File: src/rtl/find_extrema_pkg.sv
// Shared types and the strict-greater compare used by both extrema paths.
package find_extrema_pkg;

  typedef enum logic [1:0] {
    IDLE = 2'd0,
    RUN  = 2'd1,
    DONE = 2'd2
  } state_t;

  // Operands are pre-extended to this width so one function serves any WIDTH up to 64.
  localparam int CMP_W = 64;

  function automatic logic gt(input logic [CMP_W-1:0] a,
                              input logic [CMP_W-1:0] b,
                              input logic             signed_mode);
    logic signed [CMP_W-1:0] a_s;
    logic signed [CMP_W-1:0] b_s;
    a_s = a;
    b_s = b;
    if (signed_mode)
      return a_s > b_s;
    return a > b;
  endfunction

endpackage

File: src/rtl/extrema_cmp.sv
// Combinational strict-greater comparator: gt_out = (a > b) in the selected number system.
module extrema_cmp
  import find_extrema_pkg::*;
#(
  parameter int WIDTH  = 8,
  parameter int SIGNED = 0
) (
  input  logic [WIDTH-1:0] a,
  input  logic [WIDTH-1:0] b,
  output logic             gt_out
);

  logic [CMP_W-1:0] a_ext;
  logic [CMP_W-1:0] b_ext;

  generate
    if (SIGNED != 0) begin : g_sext
      logic signed [WIDTH-1:0] a_s;
      logic signed [WIDTH-1:0] b_s;
      always_comb begin
        a_s   = a;
        b_s   = b;
        a_ext = CMP_W'(a_s);
        b_ext = CMP_W'(b_s);
      end
    end else begin : g_zext
      always_comb begin
        a_ext = CMP_W'(a);
        b_ext = CMP_W'(b);
      end
    end
  endgenerate

  assign gt_out = gt(a_ext, b_ext, SIGNED != 0);

endmodule

File: src/rtl/find_extrema.sv
// Framed-stream extrema tracker: running max/min, first-max index and sample count per sequence.
module find_extrema
  import find_extrema_pkg::*;
#(
  parameter int   WIDTH   = 8,
  parameter int   MAX_LEN = 16,
  parameter int   SIGNED  = 0,
  localparam int  IDXW    = $clog2(MAX_LEN),
  localparam int  CNTW    = $clog2(MAX_LEN + 1)
) (
  input  logic             clk,
  input  logic             rst,
  input  logic             start,
  input  logic             in_valid,
  input  logic             in_last,
  input  logic [WIDTH-1:0] in_data,
  output logic             in_ready,
  output logic [WIDTH-1:0] max_val,
  output logic [WIDTH-1:0] min_val,
  output logic [IDXW-1:0]  max_idx,
  output logic [CNTW-1:0]  count,
  output logic             done
);

  state_t          state;
  state_t          next_state;
  logic            accept;
  logic            terminal;
  logic            first;
  logic            max_gt;
  logic            min_gt;
  logic [CNTW-1:0] count_inc;

  assign accept    = in_valid && in_ready;
  assign count_inc = count + CNTW'(1);
  assign terminal  = in_last || (count_inc == CNTW'(MAX_LEN));
  assign first     = (count == '0);

  extrema_cmp #(.WIDTH(WIDTH), .SIGNED(SIGNED)) u_max_cmp (
    .a      (in_data),
    .b      (max_val),
    .gt_out (max_gt)
  );

  // Min path reuses the same strict-greater test with operands swapped.
  extrema_cmp #(.WIDTH(WIDTH), .SIGNED(SIGNED)) u_min_cmp (
    .a      (min_val),
    .b      (in_data),
    .gt_out (min_gt)
  );

  always_ff @(posedge clk) begin
    if (rst)
      state <= IDLE;
    else
      state <= next_state;
  end

  always_comb begin
    next_state = state;
    case (state)
      IDLE:    if (start) next_state = RUN;
      RUN:     if (accept && terminal) next_state = DONE;
      DONE:    next_state = start ? RUN : IDLE;
      default: next_state = IDLE;
    endcase
  end

  always_comb begin
    in_ready = (state == RUN);
    done     = (state == DONE);
  end

  always_ff @(posedge clk) begin
    if (rst) begin
      max_val <= '0;
      min_val <= '0;
      max_idx <= '0;
      count   <= '0;
    end else if (accept) begin
      count <= count_inc;
      if (first) begin
        max_val <= in_data;
        min_val <= in_data;
        max_idx <= '0;
      end else begin
        if (max_gt) begin
          max_val <= in_data;
          max_idx <= count[IDXW-1:0];
        end
        if (min_gt)
          min_val <= in_data;
      end
    end else if (start && (state == IDLE || state == DONE)) begin
      count <= '0;
    end
  end

endmodule

File: config.mk
export PLATFORM = ihp-sg13g2
export DESIGN_NAME = find_extrema
export DESIGN_NICKNAME = d
export VERILOG_FILES = /design/src/rtl/find_extrema_pkg.sv /design/src/rtl/extrema_cmp.sv /design/src/rtl/find_extrema.sv
export SDC_FILE = /design/constraint.sdc
export NUM_CORES = 1
export LEC_CHECK = 0
export ABC_AREA = 1
export BUFFER_PORTS_ARGS = -buffer_cell sg13g2_buf_2
export CAP_MARGIN = 20
export CORE_MARGIN = 20
export CORE_UTILIZATION = 50
export CTS_BUF_LIST = sg13g2_buf_2
export DETAILED_ROUTE_END_ITERATION = 8
export GPL_TIMING_DRIVEN = 0
export PLACE_DENSITY_LB_ADDON = 0.25
export RECOVER_POWER = 100
export SETUP_SLACK_MARGIN = 0.3
export SLEW_MARGIN = 30
export SYNTH_ARGS = -nofsm -noshare
export SYNTH_HDL_FRONTEND = slang
export SYNTH_SLANG_ARGS = --single-unit
export TNS_END_PERCENT = 20
File: constraint.sdc
create_clock -name clk -period 1 [get_ports clk]
set_input_delay 0.1 -clock clk [delete_from_list [all_inputs] [get_ports clk]]
set_output_delay 0.1 -clock clk [all_outputs]
set_load 0.005 [all_outputs]
# Yosys cells after proc, flatten, opt, wreduce, memory -nomap -nowiden
# Cells that the tools add are included.
# op_classes
div_mod_pow	0
add_sub_neg	1
bitwise	0
n_mul	0
magnitude_cmp	2
muxes	12
n_reduce_logical	13
n_eq_ne	5
shifts	0
# op_table
op	n
two-way mux 8 bit	4
> comparator 8 bit	2
two-way mux 5 bit	2
two-way mux 4 bit	2
one-hot mux 2 bit (3 select lines)	1
AND reduction 2 bit	3
nonzero test 2 bit	3
adder 5 x 1 -> 5 bit (second input constant)	1
equality test 5 bit (second input constant)	1
zero test 5 bit	1
two-way mux 2 bit	2
logical AND 1 bit	3
equality test 2 x 1 -> 1 bit (second input constant)	1
equality test 2 bit (second input constant)	1
zero test 2 bit	1
logical OR 1 bit	2
inequality test 2 x 1 -> 1 bit (second input constant)	1
inequality test 2 bit (second input constant)	1
two-way mux 1 bit	1
# word_totals
latch_bits	0
word_cells	38
ramBits	0
mem_count	0
register_bits	27
input_bits	13
mem_bits_ro	0
out_inout_bits	27

# Longest topological paths before layout
# Gate-level depths: netlist of run 1.
# depth
depth_word	6
mapped_depth	15
ltp_nobuf	14

# Cells and area by module
# From an unflattened synthesis of run 1, not the netlist that was laid out.
# unflattened
cells_unflattened	259
hier_area_um2	3303.9
# modules_own_cells
module	seq_area_each_um2	area_per_inst_um2	cells_per_inst	instances
find_extrema	1322.7	2600.0	175	1
extrema_cmp	0.0	352.0	42	2

# Least setup slack after synthesis of run 1
# No wires, ideal clock.
# synth_path
kind	register -> register
startpoint	register max_val[2]
endpoint	register max_idx[2]
period_less_slack_ps	1015
setup_slack_ps	-15
t_required_ps	882
setup_ps	118
arrival_time_ps	897
stages_incl_launch_ff	16
n_path_buf	1
path_cell_list	dfrbpq_1 -> inv_4 -> nor2_2 -> nor2_2 -> nand2_1 -> nand2_1 -> nand2_2 -> nand2_2 -> nand2_2 -> nand2_2 -> nand2_2 -> nand2_2 -> nand2_2 -> buf_8 -> nand2b_2 -> nor2b_2
# synth_via
elab_chain_len	3
# synth_rtl
element	line	text
from (decl)	find_extrema.sv:18	output logic [WIDTH-1:0] max_val,
from (signal assigned)	find_extrema.sv:83	max_val <= in_data;
from (signal assigned)	find_extrema.sv:88	max_val <= in_data;
> comparator 8 bit	find_extrema_pkg.sv:22	return a > b;
nonzero test 2 bit (no line)	n/a	
AND reduction 2 bit (no line)	n/a	
to (signal assigned)	find_extrema.sv:89	max_idx <= count[IDXW-1:0];
to (decl)	find_extrema.sv:20	output logic [IDXW-1:0] max_idx,
# No other way between the ends.
# A chain may end at the register's enable or synchronous reset.

# Worst setup path after layout of run 1
# layout_path
startpoint	register min_val[2]
endpoint	register min_val[6]
# layout_via
elab_chain_len	3
# layout_rtl
element	line	text
from (decl)	find_extrema.sv:19	output logic [WIDTH-1:0] min_val,
from (signal assigned)	find_extrema.sv:84	min_val <= in_data;
from (signal assigned)	find_extrema.sv:92	min_val <= in_data;
> comparator 8 bit	find_extrema_pkg.sv:22	
nonzero test 2 bit (no line)	n/a	
AND reduction 2 bit (no line)	n/a	
# No other way between the ends.

==> reports/qor.tcl, run 1 <==
set qor(dp_slack_ns) -0.4835
set qor(slew_viol_final) 0
set qor(ys_seq_elements) 27
set qor(cts_tree) {done}
set qor(post_synthesis_instance_area_sq_um) 3262
set qor(period_minus_slack_ns) 1.239
set qor(timing.critical_path.arrival_ns) 1.33
set qor(crit_type) {reg -> reg}
set qor(worst_slew_margin_rel_pct) 92.08
set qor(end_kind) {flip-flop}
set qor(hold-path-endpoint) {state[0]}
set qor(timing.final.ws_setup_ns) -0.2395
set qor(run_status) {finished, violations left}
set qor(placement_rows) 20
set qor(design.final.nets) 356
set qor(floorplan.tapcells) 0
set qor(synth_cells) 237
set qor(mostFrequentLayoutCells) {sg13g2_buf_2, sg13g2_nand2_1, sg13g2_tiehi}
set qor(ant_nets) 0
set qor(ctsRootBufferMaster) {sg13g2_buf_2}
set qor(ys.flop_type) {sg13g2_dfrbpq_1}
set qor(overflow) 0
set qor(die_area_sq_um) 14590
set qor(final_common_cell) {sg13g2_buf_2}
set qor(port_buffers) 39
set qor(intPower_mw) 1.924
set qor(dp.cells) 310
set qor(placeableCoreArea_sq_um) 6060
set qor(cts_inserted_buffers) 5
set qor(grt_setup_unrepaired) {yes}
set qor(grt_start_max_net_pins) 9
set qor(critPathMaxFanout) 8
set qor(route.final.wire_length_um) 7481
set qor(setup.worst_path.start_class) {flip-flop}
set qor(antenna_found_initial) 0
set qor(worstSkewPairLatency_ns) 0.22
set qor(power.density_nw_per_um2) 538.1
set qor(globalRoutemetal2Util_pct) 18.91
set qor(globalRoute.busiestLayer) {Metal2}
set qor(die_boundary_height_um) 120.8
set qor(reg2reg_depth) 14
set qor(detail_route.iter0.violations) 121
set qor(part_of_the_yosys_area_used_for_sequential_elements_pct) 40.55
set qor(worstReg2RegEnd) {min_val[6]}
set qor(synthDominantAreaCellType) {sg13g2_dfrbpq_1}
set qor(grtUsagemetal3_pct) 9.757
set qor(tns_ns) -3.831
set qor(vias) 1810
set qor(ff2ff_setup_slack_ns) -0.24
set qor(switchingPower_mw) 0.4993
set qor(setup-violations-final) 21
set qor(violations) {negative setup slack}
set qor(drive_above_1_share_pct) 44.48
set qor(first_global_vias) 1794
set qor(p_leak_nw) 132.2
set qor(cts.reportedPaths.clkPinSlew_ns) 0.09
set qor(timing.rr.start) {min_val[2]}
set qor(routed_wire_length_per_instance_um) 21.75
set qor(hold-path-cell-count) 2
set qor(initial_core_utilization_pct) 53.83
set qor(drv_fanout) 0
set qor(grt_first_pass_wirelength_um) 11060
set qor(io-pin-count) 40
set qor(wp_data_required_ns) 1.09
set qor(grt.total_usage_pct) 6.988
set qor(groute.layer.metal4.usage_pct) 0.5309
set qor(max_freq_ghz) 0.8068
set qor(ys_top_cells_by_area) {sg13g2_dfrbpq_1, sg13g2_nand2_1, sg13g2_nand3_1}
set qor(number_of_distinct_library_cells_after_synthesis) 22
set qor(num_antenna_cells) 0
set qor(remaining_drc_errors) 0
set qor(syn_avg_cell_area_sq_um) 13.76
set qor(instances_no_fill) 344
set qor(endpoints_failing_hold) 0
set qor(power.share.combinational_pct) 20.1
set qor(die_x_um) 120.8
set qor(clock_path_buffers) 2
set qor(p_seq_share_pct) 64.0
set qor(detailed_place_hpwl_um) 5065
set qor(worst-slew-pin-transition_ns) 0.1985
set qor(yosys_warnings) 1
set qor(area_growth_pct) 38.04
set qor(hold_start) {rst}
set qor(detail_route.first_pass.iterations) 4
set qor(vdd.ir_drop.worst_mv) 6.300
set qor(synth_top_area_share_pct) 40.55
set qor(cts-htree-levels) 2
set qor(worst_hold_path_type) {in -> reg}
set qor(power_frac_clock_pct) 15.9
set qor(finalWeightedCongestion) 0.4825
set qor(power.share.switching_pct) 20.60
set qor(tritoncts_num_sinks) 27
set qor(finClkSkew_ns) 0.01328
set qor(max_cap_viol_count) 0
set qor(drt-vias-per-instance) 5.262
set qor(final.period_utilization_pct) 123.9
## power groups by stage
stage / clock network (mW) / registers, mW / logic [mW]
2_1_floorplan: 0 / 1.57 / 0.265
3_3_place_gp: 0 / 1.57 / 0.369
3_5_place_dp: 0 / 1.57 / 0.384
4_1_cts: 0.398 / 1.54 / 0.460
5_1_grt: 0.433 / 1.55 / 0.530
6_report: 0.385 / 1.55 / 0.488
## worst max-delay path: stages (launching register included)
cell,delay (ns)
sg13g2_dfrbpq_2,0.22
sg13g2_buf_1,0.07
sg13g2_o21ai_1,0.14
sg13g2_nor2_1,0.07
sg13g2_nand2_1,0.04
sg13g2_nand2_1,0.05
sg13g2_nand2_1,0.04
sg13g2_nand2_1,0.05
sg13g2_nand2_1,0.05
sg13g2_nand2b_2,0.07
sg13g2_buf_8,0.09
sg13g2_buf_16,0.08
sg13g2_nand3_1,0.04
sg13g2_nand2_1,0.08
sg13g2_nor2b_2,0.05
## registers in the layout, indices dropped and copies added (netlist names)
signal	count
max_val	8
count	5
min_val	8
max_idx	4
state	2
## final cells by class
type,instances,area (sq um)
plain buffers,8,201.4
clock buffers,7,63.50
clock inverters,1,5.443
fillers,280,1557
inverters,37,263.1
multi-input cells,164,1586
flip-flops and latches,27,1350
tie cells,27,196.0
repair buffers,73,838.3
## repair_timing
action | CTS | global route
setup buffers | 23 | 2
endpoints found under the hold margin | 1 | 0
pin swaps | 14 | 12
hold buffers | 1 | 0
resized for setup | 45 | 21
setup endpoints to repair | 29 | 34
## metrics by stage
| stage | utilization (%) | instance area [sq um] | hold WS (ns) | total power, mW |
|---|---|---|---|---|
| 6_report | 74.31 | 4503 | 0.01814 | 2.423 |
| 5_1_grt | 74.31 | 4503 | -0.008305 | 2.513 |
| 4_1_cts | 72.57 | 4398 | 0.004544 | 2.402 |
| 3_5_place_dp | 63.86 | 3870 | 0.2388 | 1.959 |
| 3_3_place_gp | 62.90 | 3812 | 0.2415 | 1.943 |
| 2_1_floorplan | - | 3458 | 0.1527 | 1.836 |
## layer usage
layer	routed length (um)	up-vias
Metal3	2875	81
Metal4	640	0
Metal5	0	-
Metal2	3966	785
Metal1	-	944
## how the worst max path moves through the flow
stage                from         end
2_1_floorplan  min_val[2]  min_val[2]
3_3_place_gp     count[0]  max_val[1]
3_5_place_dp     state[0]  max_val[1]
4_1_cts        max_val[1]  max_val[1]
5_1_grt        min_val[0]  min_val[6]
6_report       min_val[2]  min_val[6]
## cell families after synthesis
logic type	after synthesis	synth area share [%]
AND/OR/NAND/NOR	140	39.27
AO/OA/AOI/OAI	24	7.056
buffers and inverters	45	12.90
flip-flops	27	40.55
other	1	0.2225
## Yosys cell counts, types with 2 or more instances
cell / instances
sg13g2_nand2_1: 51
sg13g2_dfrbpq_1: 27
sg13g2_inv_1: 24
sg13g2_nand3_1: 24
sg13g2_nand2_2: 17
sg13g2_nor2b_2: 16
sg13g2_nor2_1: 11
sg13g2_a21oi_1: 10
sg13g2_a22oi_1: 7
sg13g2_inv_4: 7
sg13g2_o21ai_1: 7
sg13g2_buf_8: 6
sg13g2_inv_2: 6
sg13g2_nor2_2: 6
sg13g2_nor2b_1: 4
sg13g2_nand2b_2: 3
sg13g2_nor3_1: 3
sg13g2_buf_4: 2
sg13g2_nand2b_1: 2
sg13g2_nor4_1: 2
(Power assumes the default switching activity.)
==> inputs of run 2 (changes only) <==
--- a/config.mk
+++ b/config.mk
@@ -9,7 +9,7 @@
 export BUFFER_PORTS_ARGS = -buffer_cell sg13g2_buf_2
 export CAP_MARGIN = 20
 export CORE_MARGIN = 20
-export CORE_UTILIZATION = 50
+export CORE_UTILIZATION = 35
 export CTS_BUF_LIST = sg13g2_buf_2
 export DETAILED_ROUTE_END_ITERATION = 8
 export GPL_TIMING_DRIVEN = 0
==> reports/qor.tcl, run 2 (synthesis results as in run 1) <==
set qor(routed_wire_length_per_instance_um) 20.47 ;# -5.9%
set qor(power.density_nw_per_um2) 530.5 ;# -1.4%
set qor(io-pin-count) 40 ;# unchanged
set qor(antenna_found_initial) 0 ;# unchanged
set qor(route.final.wire_length_um) 7205 ;# -3.7%
set qor(switchingPower_mw) 0.4985 ;# -0.17%
set qor(finalInstanceArea_sq_um) 4578 ;# +1.7%
set qor(cpMaxStageDelayCell) {sg13g2_dfrbpq_2}
set qor(metal2Wirelength_um) 3879 ;# -2.2%
set qor(die_area_sq_um) 18640 ;# +28%
set qor(remaining_drc_errors) 0 ;# unchanged
set qor(worst-slew-pin-transition_ns) 0.1920 ;# -0.006538 ns
set qor(crit_path_max_incr_delay_ns) 0.23 ;# about the same
set qor(detail_route.first_pass.iterations) 4 ;# unchanged
set qor(period_minus_slack_ns) 1.266 ;# +0.02628 ns
set qor(max_cap_viol_count) 0 ;# unchanged
set qor(biggestRegsByFlops) {max_val (8), min_val (8), count (5)}
set qor(dp_slack_ns) -0.5115 ;# -0.02792 ns
set qor(clock_path_buffers) 2 ;# unchanged
set qor(run_status) {finished, violations left}
set qor(ant_nets) 0 ;# unchanged
set qor(power.share.switching_pct) 20.53 ;# -0.079 points
set qor(setup.worst_path.start_class) {flip-flop}
set qor(num_antenna_cells) 0 ;# unchanged
set qor(final.period_utilization_pct) 126.6 ;# +2.6 points
set qor(first_global_vias) 1852 ;# +3.2%
set qor(drt-vias-per-instance) 4.903 ;# -6.8%
set qor(violations) {negative setup slack}
set qor(mostFrequentLayoutCells) {sg13g2_buf_2, sg13g2_nand2_1, sg13g2_buf_1}
set qor(worstSkewPairLatency_ns) 0.22 ;# about the same
set qor(max_freq_ghz) 0.7901 ;# -2.1%
set qor(grt_start_max_net_pins) 9 ;# unchanged
set qor(wp_data_required_ns) 1.10 ;# about the same
set qor(endpoints_failing_hold) 0 ;# unchanged
set qor(overflow) 0 ;# unchanged
set qor(final_common_cell) {sg13g2_buf_2}
set qor(detail_route.iter0.violations) 80 ;# -34%
set qor(grt_first_pass_wirelength_um) 11110 ;# +0.45%
set qor(dp.cells) 310 ;# unchanged
set qor(end_kind) {flip-flop}
set qor(cts-htree-levels) 2 ;# unchanged
set qor(placeableCoreArea_sq_um) 8709 ;# +44%
set qor(critPathMaxFanout) 6 ;# -2
set qor(metal4_wirelength_um) 136 ;# -79%
set qor(slew_viol_final) 0 ;# unchanged
set qor(intPower_mw) 1.930 ;# +0.31%
set qor(power.share.combinational_pct) 20.2 ;# about the same
set qor(crit_type) {reg -> reg}
set qor(most_used_cell_along_the_critical_path) {sg13g2_nand2_1}
set qor(placement_rows) 24 ;# +20%
set qor(vdd.ir_drop.worst_mv) 10.08 ;# +60%
set qor(worst_hold_path_type) {in -> reg}
set qor(die_x_um) 136.5 ;# +13%
set qor(cts_inserted_buffers) 5 ;# unchanged
set qor(placedInstanceArea_sq_um) 3870 ;# unchanged
set qor(worst_slew_margin_rel_pct) 92.34 ;# +0.26 points
set qor(grt_setup_unrepaired) {yes}
set qor(drive_above_1_share_pct) 45.45 ;# +0.98 points
set qor(cts_tree) {done}
set qor(p_leak_nw) 288.1 ;# +120%
set qor(finalWeightedCongestion) 0.5109 ;# +5.9%
set qor(setup-violations-final) 20 ;# -4.8%
set qor(wl_metal3_um) 3190 ;# +11%
set qor(detailed_place_hpwl_um) 5258 ;# +3.8%
set qor(finClkSkew_ns) 0.009113 ;# -0.004162 ns
set qor(drv_fanout) 0 ;# unchanged
set qor(critical_path.cell_chain) {inv_2, a22oi_1, nand2_1, nor2_2, nand2_1, nand2_1, nand2_2, nand2b_2, buf_2, nand2_2, nand2_1, nor2b_2}
set qor(ctsRootBufferMaster) {sg13g2_buf_2}
set qor(vias) 1726 ;# -4.6%
set qor(floorplan.tapcells) 0 ;# unchanged
set qor(initial_core_utilization_pct) 37.46 ;# -16 points
set qor(tns_ns) -4.146 ;# -0.3156 ns
set qor(p_seq_share_pct) 63.7 ;# -0.3 points
set qor(cts.reportedPaths.clkPinSlew_ns) 0.09 ;# about the same
set qor(instances_no_fill) 352 ;# +2.3%
set qor(power_frac_clock_pct) 16.0 ;# about the same
set qor(tritoncts_num_sinks) 27 ;# unchanged
set qor(area_growth_pct) 40.32
set qor(design.final.nets) 364 ;# +2.2%
set qor(die_boundary_height_um) 136.5 ;# +13%
set qor(port_buffers) 39 ;# unchanged
set qor(fillCellCount) 527 ;# +88%
set qor(timing.final.ws_setup_ns) -0.2657 ;# -0.02628 ns
set qor(timing.critical_path.arrival_ns) 1.36 ;# +0.03 ns
set qor(grt.total_usage_pct) 5.441 ;# -1.5 points
==> run 2: worst max-delay path: cells and delay by family, from the launching register on <==
family | cells | cell delay [ns]
AND/OR/NAND/NOR | 9 | 0.69
flip-flops | 1 | 0.23
buffers and inverters | 2 | 0.12
AO/OA/AOI/OAI | 1 | 0.12
==> run 2: layout make-up <==
cell class	count	area, sq um	area share (%)
Timing Repair Buffer	81	894.5	19.54
Multi-Input combinational cell	164	1600	34.96
Sequential cell	27	1350	29.49
Buffer	8	201.4	4.400
Clock inverter	1	5.443	0.1189
Inverter	37	266.7	5.826
Tie cell	27	196.0	4.281
Clock buffer	7	63.50	1.387
==> run 2: final timing paths <==
check | slack [ns] | cells past startpoint | from | end
max | -0.27 | 12 | min_val[6] | min_val[2]
max reg2reg | -0.27 | 12 | min_val[6] | min_val[2]
min | 0.06 | 3 | in_last | state[1]
min reg2reg | 0.33 | 1 | count[0] | count[0]
==> run 2: power by group through the flow <==
stage	Combinational, mW	Sequential [mW]	Clock, mW
2_1_floorplan	0.265	1.57	0
3_3_place_gp	0.375	1.57	0
3_5_place_dp	0.387	1.57	0
4_1_cts	0.471	1.54	0.408
5_1_grt	0.539	1.55	0.451
6_report	0.491	1.55	0.390
==> run 2: what timing repair did <==
action	in CTS	in global routing
resized for setup	52	20
endpoints found under the hold margin	2	0
setup buffers	24	8
hold buffers	2	0
pin swaps	13	29
endpoints found under the setup margin	30	35
==> run 2: per-layer routing <==
| metal | track usage [%] | share of wire, % | vias to the layer above |
|---|---|---|---|
| Metal5 | 0 | 0 | - |
| Metal4 | 0 | 1.9 | 0 |
| Metal2 | 13.29 | 54 | 742 |
| Metal3 | 8.965 | 44 | 22 |
| Metal1 | - | - | 962 |
==> run 2: metrics by stage <==
stage | utilization (%) | total power [mW] | hold WS (ns)
2_1_floorplan | - | 1.836 | 0.1527
3_3_place_gp | 43.77 | 1.948 | 0.2392
3_5_place_dp | 44.44 | 1.961 | 0.2442
4_1_cts | 51.04 | 2.421 | 0.04476
5_1_grt | 52.56 | 2.536 | 0.03391
6_report | 52.56 | 2.429 | 0.06343
==> inputs of run 3 (changes only) <==
==> constraint.sdc (replaced) <==
create_clock -name clk -period 1.5 [get_ports clk]
set_input_delay 0.15 -clock clk [delete_from_list [all_inputs] [get_ports clk]]
set_output_delay 0.15 -clock clk [all_outputs]
set_load 0.005 [all_outputs]
==> reports/qor.tcl, run 3 (synthesis results as in run 1) <==
set qor(drv_fanout) 0 ;# unchanged
set qor(io-pin-count) 40 ;# unchanged
set qor(multi_input_comb_area_sq_um) 1559 ;# -2.6%
set qor(grt_setup_unrepaired) {yes}
set qor(max_freq_ghz) 0.7849 ;# -0.65%
set qor(die_x_um) 136.5 ;# unchanged
set qor(route.final.wire_length_um) 6696 ;# -7.1%
set qor(die_area_sq_um) 18640 ;# unchanged
set qor(endpoints_failing_hold) 0 ;# unchanged
set qor(cts_tree) {done}
set qor(instances_no_fill) 328 ;# -6.8%
set qor(finalInstanceArea_sq_um) 4113 ;# -10%
set qor(hold-path-cell-count) 2 ;# -1
set qor(finalWeightedCongestion) 0.5102 ;# -0.14%
set qor(timing.critical_path.arrival_ns) 1.37 ;# about the same
set qor(detail_route.iter0.violations) 31 ;# -61%
set qor(cts-htree-levels) 2 ;# unchanged
set qor(setup.worst_path.start_class) {flip-flop}
set qor(groute.layer.metal4.usage_pct) 0 ;# unchanged
set qor(p_leak_nw) 303.2 ;# +5.3%
set qor(clock_path_buffers) 2 ;# unchanged
set qor(timing.final.ws_setup_ns) 0.2260 ;# +0.4917 ns
set qor(hold_start) {rst}
set qor(floorplan.tapcells) 0 ;# unchanged
set qor(switchingPower_mw) 0.3042 ;# -39%
set qor(initial_core_utilization_pct) 37.46 ;# unchanged
set qor(timing.rr.start) {max_val[2]}
set qor(worstSkewPairLatency_ns) 0.21 ;# about the same
set qor(end_kind) {flip-flop}
set qor(critPathMaxFanout) 8 ;# +2
set qor(p_seq_share_pct) 67.2 ;# +3.5 points
set qor(routed_wire_length_per_instance_um) 20.41 ;# -0.26%
set qor(placedInstanceArea_sq_um) 3863 ;# -0.19%
set qor(mostFrequentLayoutCells) {sg13g2_nand2_1, sg13g2_buf_1, sg13g2_nand2_2, sg13g2_dfrbpq_1, sg13g2_tiehi}
set qor(ctsRootBufferMaster) {sg13g2_buf_2}
set qor(power.share.switching_pct) 19.95 ;# -0.57 points
set qor(remaining_drc_errors) 0 ;# unchanged
set qor(period_minus_slack_ns) 1.274 ;# +0.008291 ns
set qor(biggestRegsByFlops) {max_val (8), min_val (8), count (5)}
set qor(final_common_cell) {sg13g2_nand2_1}
set qor(overflow) 0 ;# unchanged
set qor(first_global_vias) 1724 ;# -6.9%
set qor(ff2ff_setup_slack_ns) 0.23 ;# +0.49 ns
set qor(vdd.ir_drop.worst_mv) 2.166 ;# -79%
set qor(worst-slew-pin-transition_ns) 0.1983 ;# +0.006333 ns
set qor(run_status) {finished clean}
set qor(area_growth_pct) 26.08
set qor(grtUsagemetal3_pct) 8.475 ;# -0.49 points
set qor(detailed_place_hpwl_um) 5334 ;# +1.4%
set qor(power.density_nw_per_um2) 370.7 ;# -30%
set qor(placeableCoreArea_sq_um) 8709 ;# unchanged
set qor(design.final.nets) 342 ;# -6.0%
set qor(worst_slew_margin_rel_pct) 92.09 ;# -0.25 points
set qor(final.period_utilization_pct) 84.94 ;# -42 points
set qor(power.share.combinational_pct) 18.3 ;# -1.9 points
set qor(wp_data_required_ns) 1.59 ;# +0.49 ns
set qor(tns_ns) 0 ;# +4.146 ns
set qor(tritoncts_num_sinks) 27 ;# unchanged
set qor(globalRoutemetal2Util_pct) 12.52 ;# -0.77 points
set qor(finClkSkew_ns) 0.01030 ;# +0.001186 ns
set qor(register_area_sq_um) 1323 ;# -2.0%
set qor(grt_start_max_net_pins) 9 ;# unchanged
set qor(cts_inserted_buffers) 5 ;# unchanged
set qor(slew_viol_final) 0 ;# unchanged
set qor(crit_type) {reg -> reg}
set qor(globalRoute.busiestLayer) {Metal2}
set qor(grt.total_usage_pct) 5.134 ;# -0.31 points
set qor(cts.reportedPaths.clkPinSlew_ns) 0.09 ;# about the same
set qor(max_cap_viol_count) 0 ;# unchanged
set qor(grt_first_pass_wirelength_um) 10490 ;# -5.6%
set qor(antenna_found_initial) 0 ;# unchanged
set qor(drt-vias-per-instance) 4.991 ;# +1.8%
set qor(intPower_mw) 1.220 ;# -37%
set qor(hold-path-endpoint) {count[1]}
set qor(reg2reg_depth) 16 ;# +4
set qor(dp.cells) 310 ;# unchanged
set qor(dp_slack_ns) -0.004396 ;# +0.5071 ns
set qor(num_antenna_cells) 0 ;# unchanged
set qor(port_buffers) 39 ;# unchanged
set qor(power_frac_clock_pct) 14.5 ;# -1.5 points
set qor(fillCellCount) 562 ;# +6.6%
set qor(placement_rows) 24 ;# unchanged
set qor(die_boundary_height_um) 136.5 ;# unchanged
set qor(ant_nets) 0 ;# unchanged
set qor(worst_hold_path_type) {in -> reg}
set qor(vias) 1637 ;# -5.2%
set qor(drive_above_1_share_pct) 32.32 ;# -13 points
set qor(worstReg2RegEnd) {max_idx[2]}
set qor(setup-violations-final) 0 ;# -100%
set qor(detail_route.first_pass.iterations) 4 ;# unchanged
run 3: area by class of cell:
class,instances,share of cell area [%]
multi-input cells,164,37.89
flip-flops and latches,27,32.16
repair buffers,59,13.94
inverters,37,6.043
tie cells,27,4.764
plain buffers,8,3.970
clock buffers,5,1.103
clock inverters,1,0.1323
run 3: metrics by stage:
step                hold slack (ns)  total power, mW  util [%]
floorplan                    0.2027            1.222         -
global placement             0.2890            1.297     43.69
detailed placement           0.2898            1.306     44.35
CTS                         0.05425            1.544     47.42
global route                0.03333            1.599     47.23
finish                      0.06376            1.525     47.23
run 3: power by group through the flow:
stage	Sequential, mW	Clock (mW)	Combinational [mW]
after global placement	1.05	0	0.249
after CTS	1.03	0.236	0.281
after detailed placement	1.05	0	0.257
final	1.03	0.221	0.278
after global routing	1.02	0.265	0.309
after floorplan	1.05	0	0.176
run 3: worst max path at each step:
| stage | slack, ns | end | start |
|---|---|---|---|
| after floorplan | 0.48 | max_idx[2] | max_val[2] |
| after detailed placement | -0.004 | min_val[1] | state[0] |
| after CTS | 0.30 | min_val[1] | min_val[2] |
| after global placement | 0.33 | max_val[1] | in_data[1] |
| final | 0.23 | max_idx[2] | max_val[2] |
| after global routing | 0.09 | min_val[1] | min_val[3] |
run 3: layer usage:
layer / part of all wire, % / wire length (um) / vias to the layer above
Metal2: 53 / 3580 / 699
Metal4: 1.5 / 101 / 0
Metal1: - / - / 917
Metal3: 45 / 3014 / 21
Metal5: 0 / 0 / -
run 3: worst max-delay path, stage by stage, from the launching register on:
cell,delay [ns]
sg13g2_dfrbpq_1,0.23
sg13g2_inv_4,0.04
sg13g2_nor2_2,0.05
sg13g2_nor2_2,0.04
sg13g2_nand2_2,0.03
sg13g2_nand2_2,0.05
sg13g2_nand2_2,0.04
sg13g2_nand2_2,0.05
sg13g2_nand2_2,0.03
sg13g2_nand2_1,0.07
sg13g2_nand2_2,0.04
sg13g2_nand2_1,0.12
sg13g2_buf_8,0.12
sg13g2_buf_8,0.08
sg13g2_nand3_1,0.04
sg13g2_nand2_1,0.06
sg13g2_nor2b_2,0.05
run 3: repair_timing:
action / in CTS / in global routing
setup endpoints to repair: 24 / 25
hold buffers: 0 / 0
pin swaps: 2 / 4
gates resized for setup: 31 / 10
setup buffers: 9 / 3
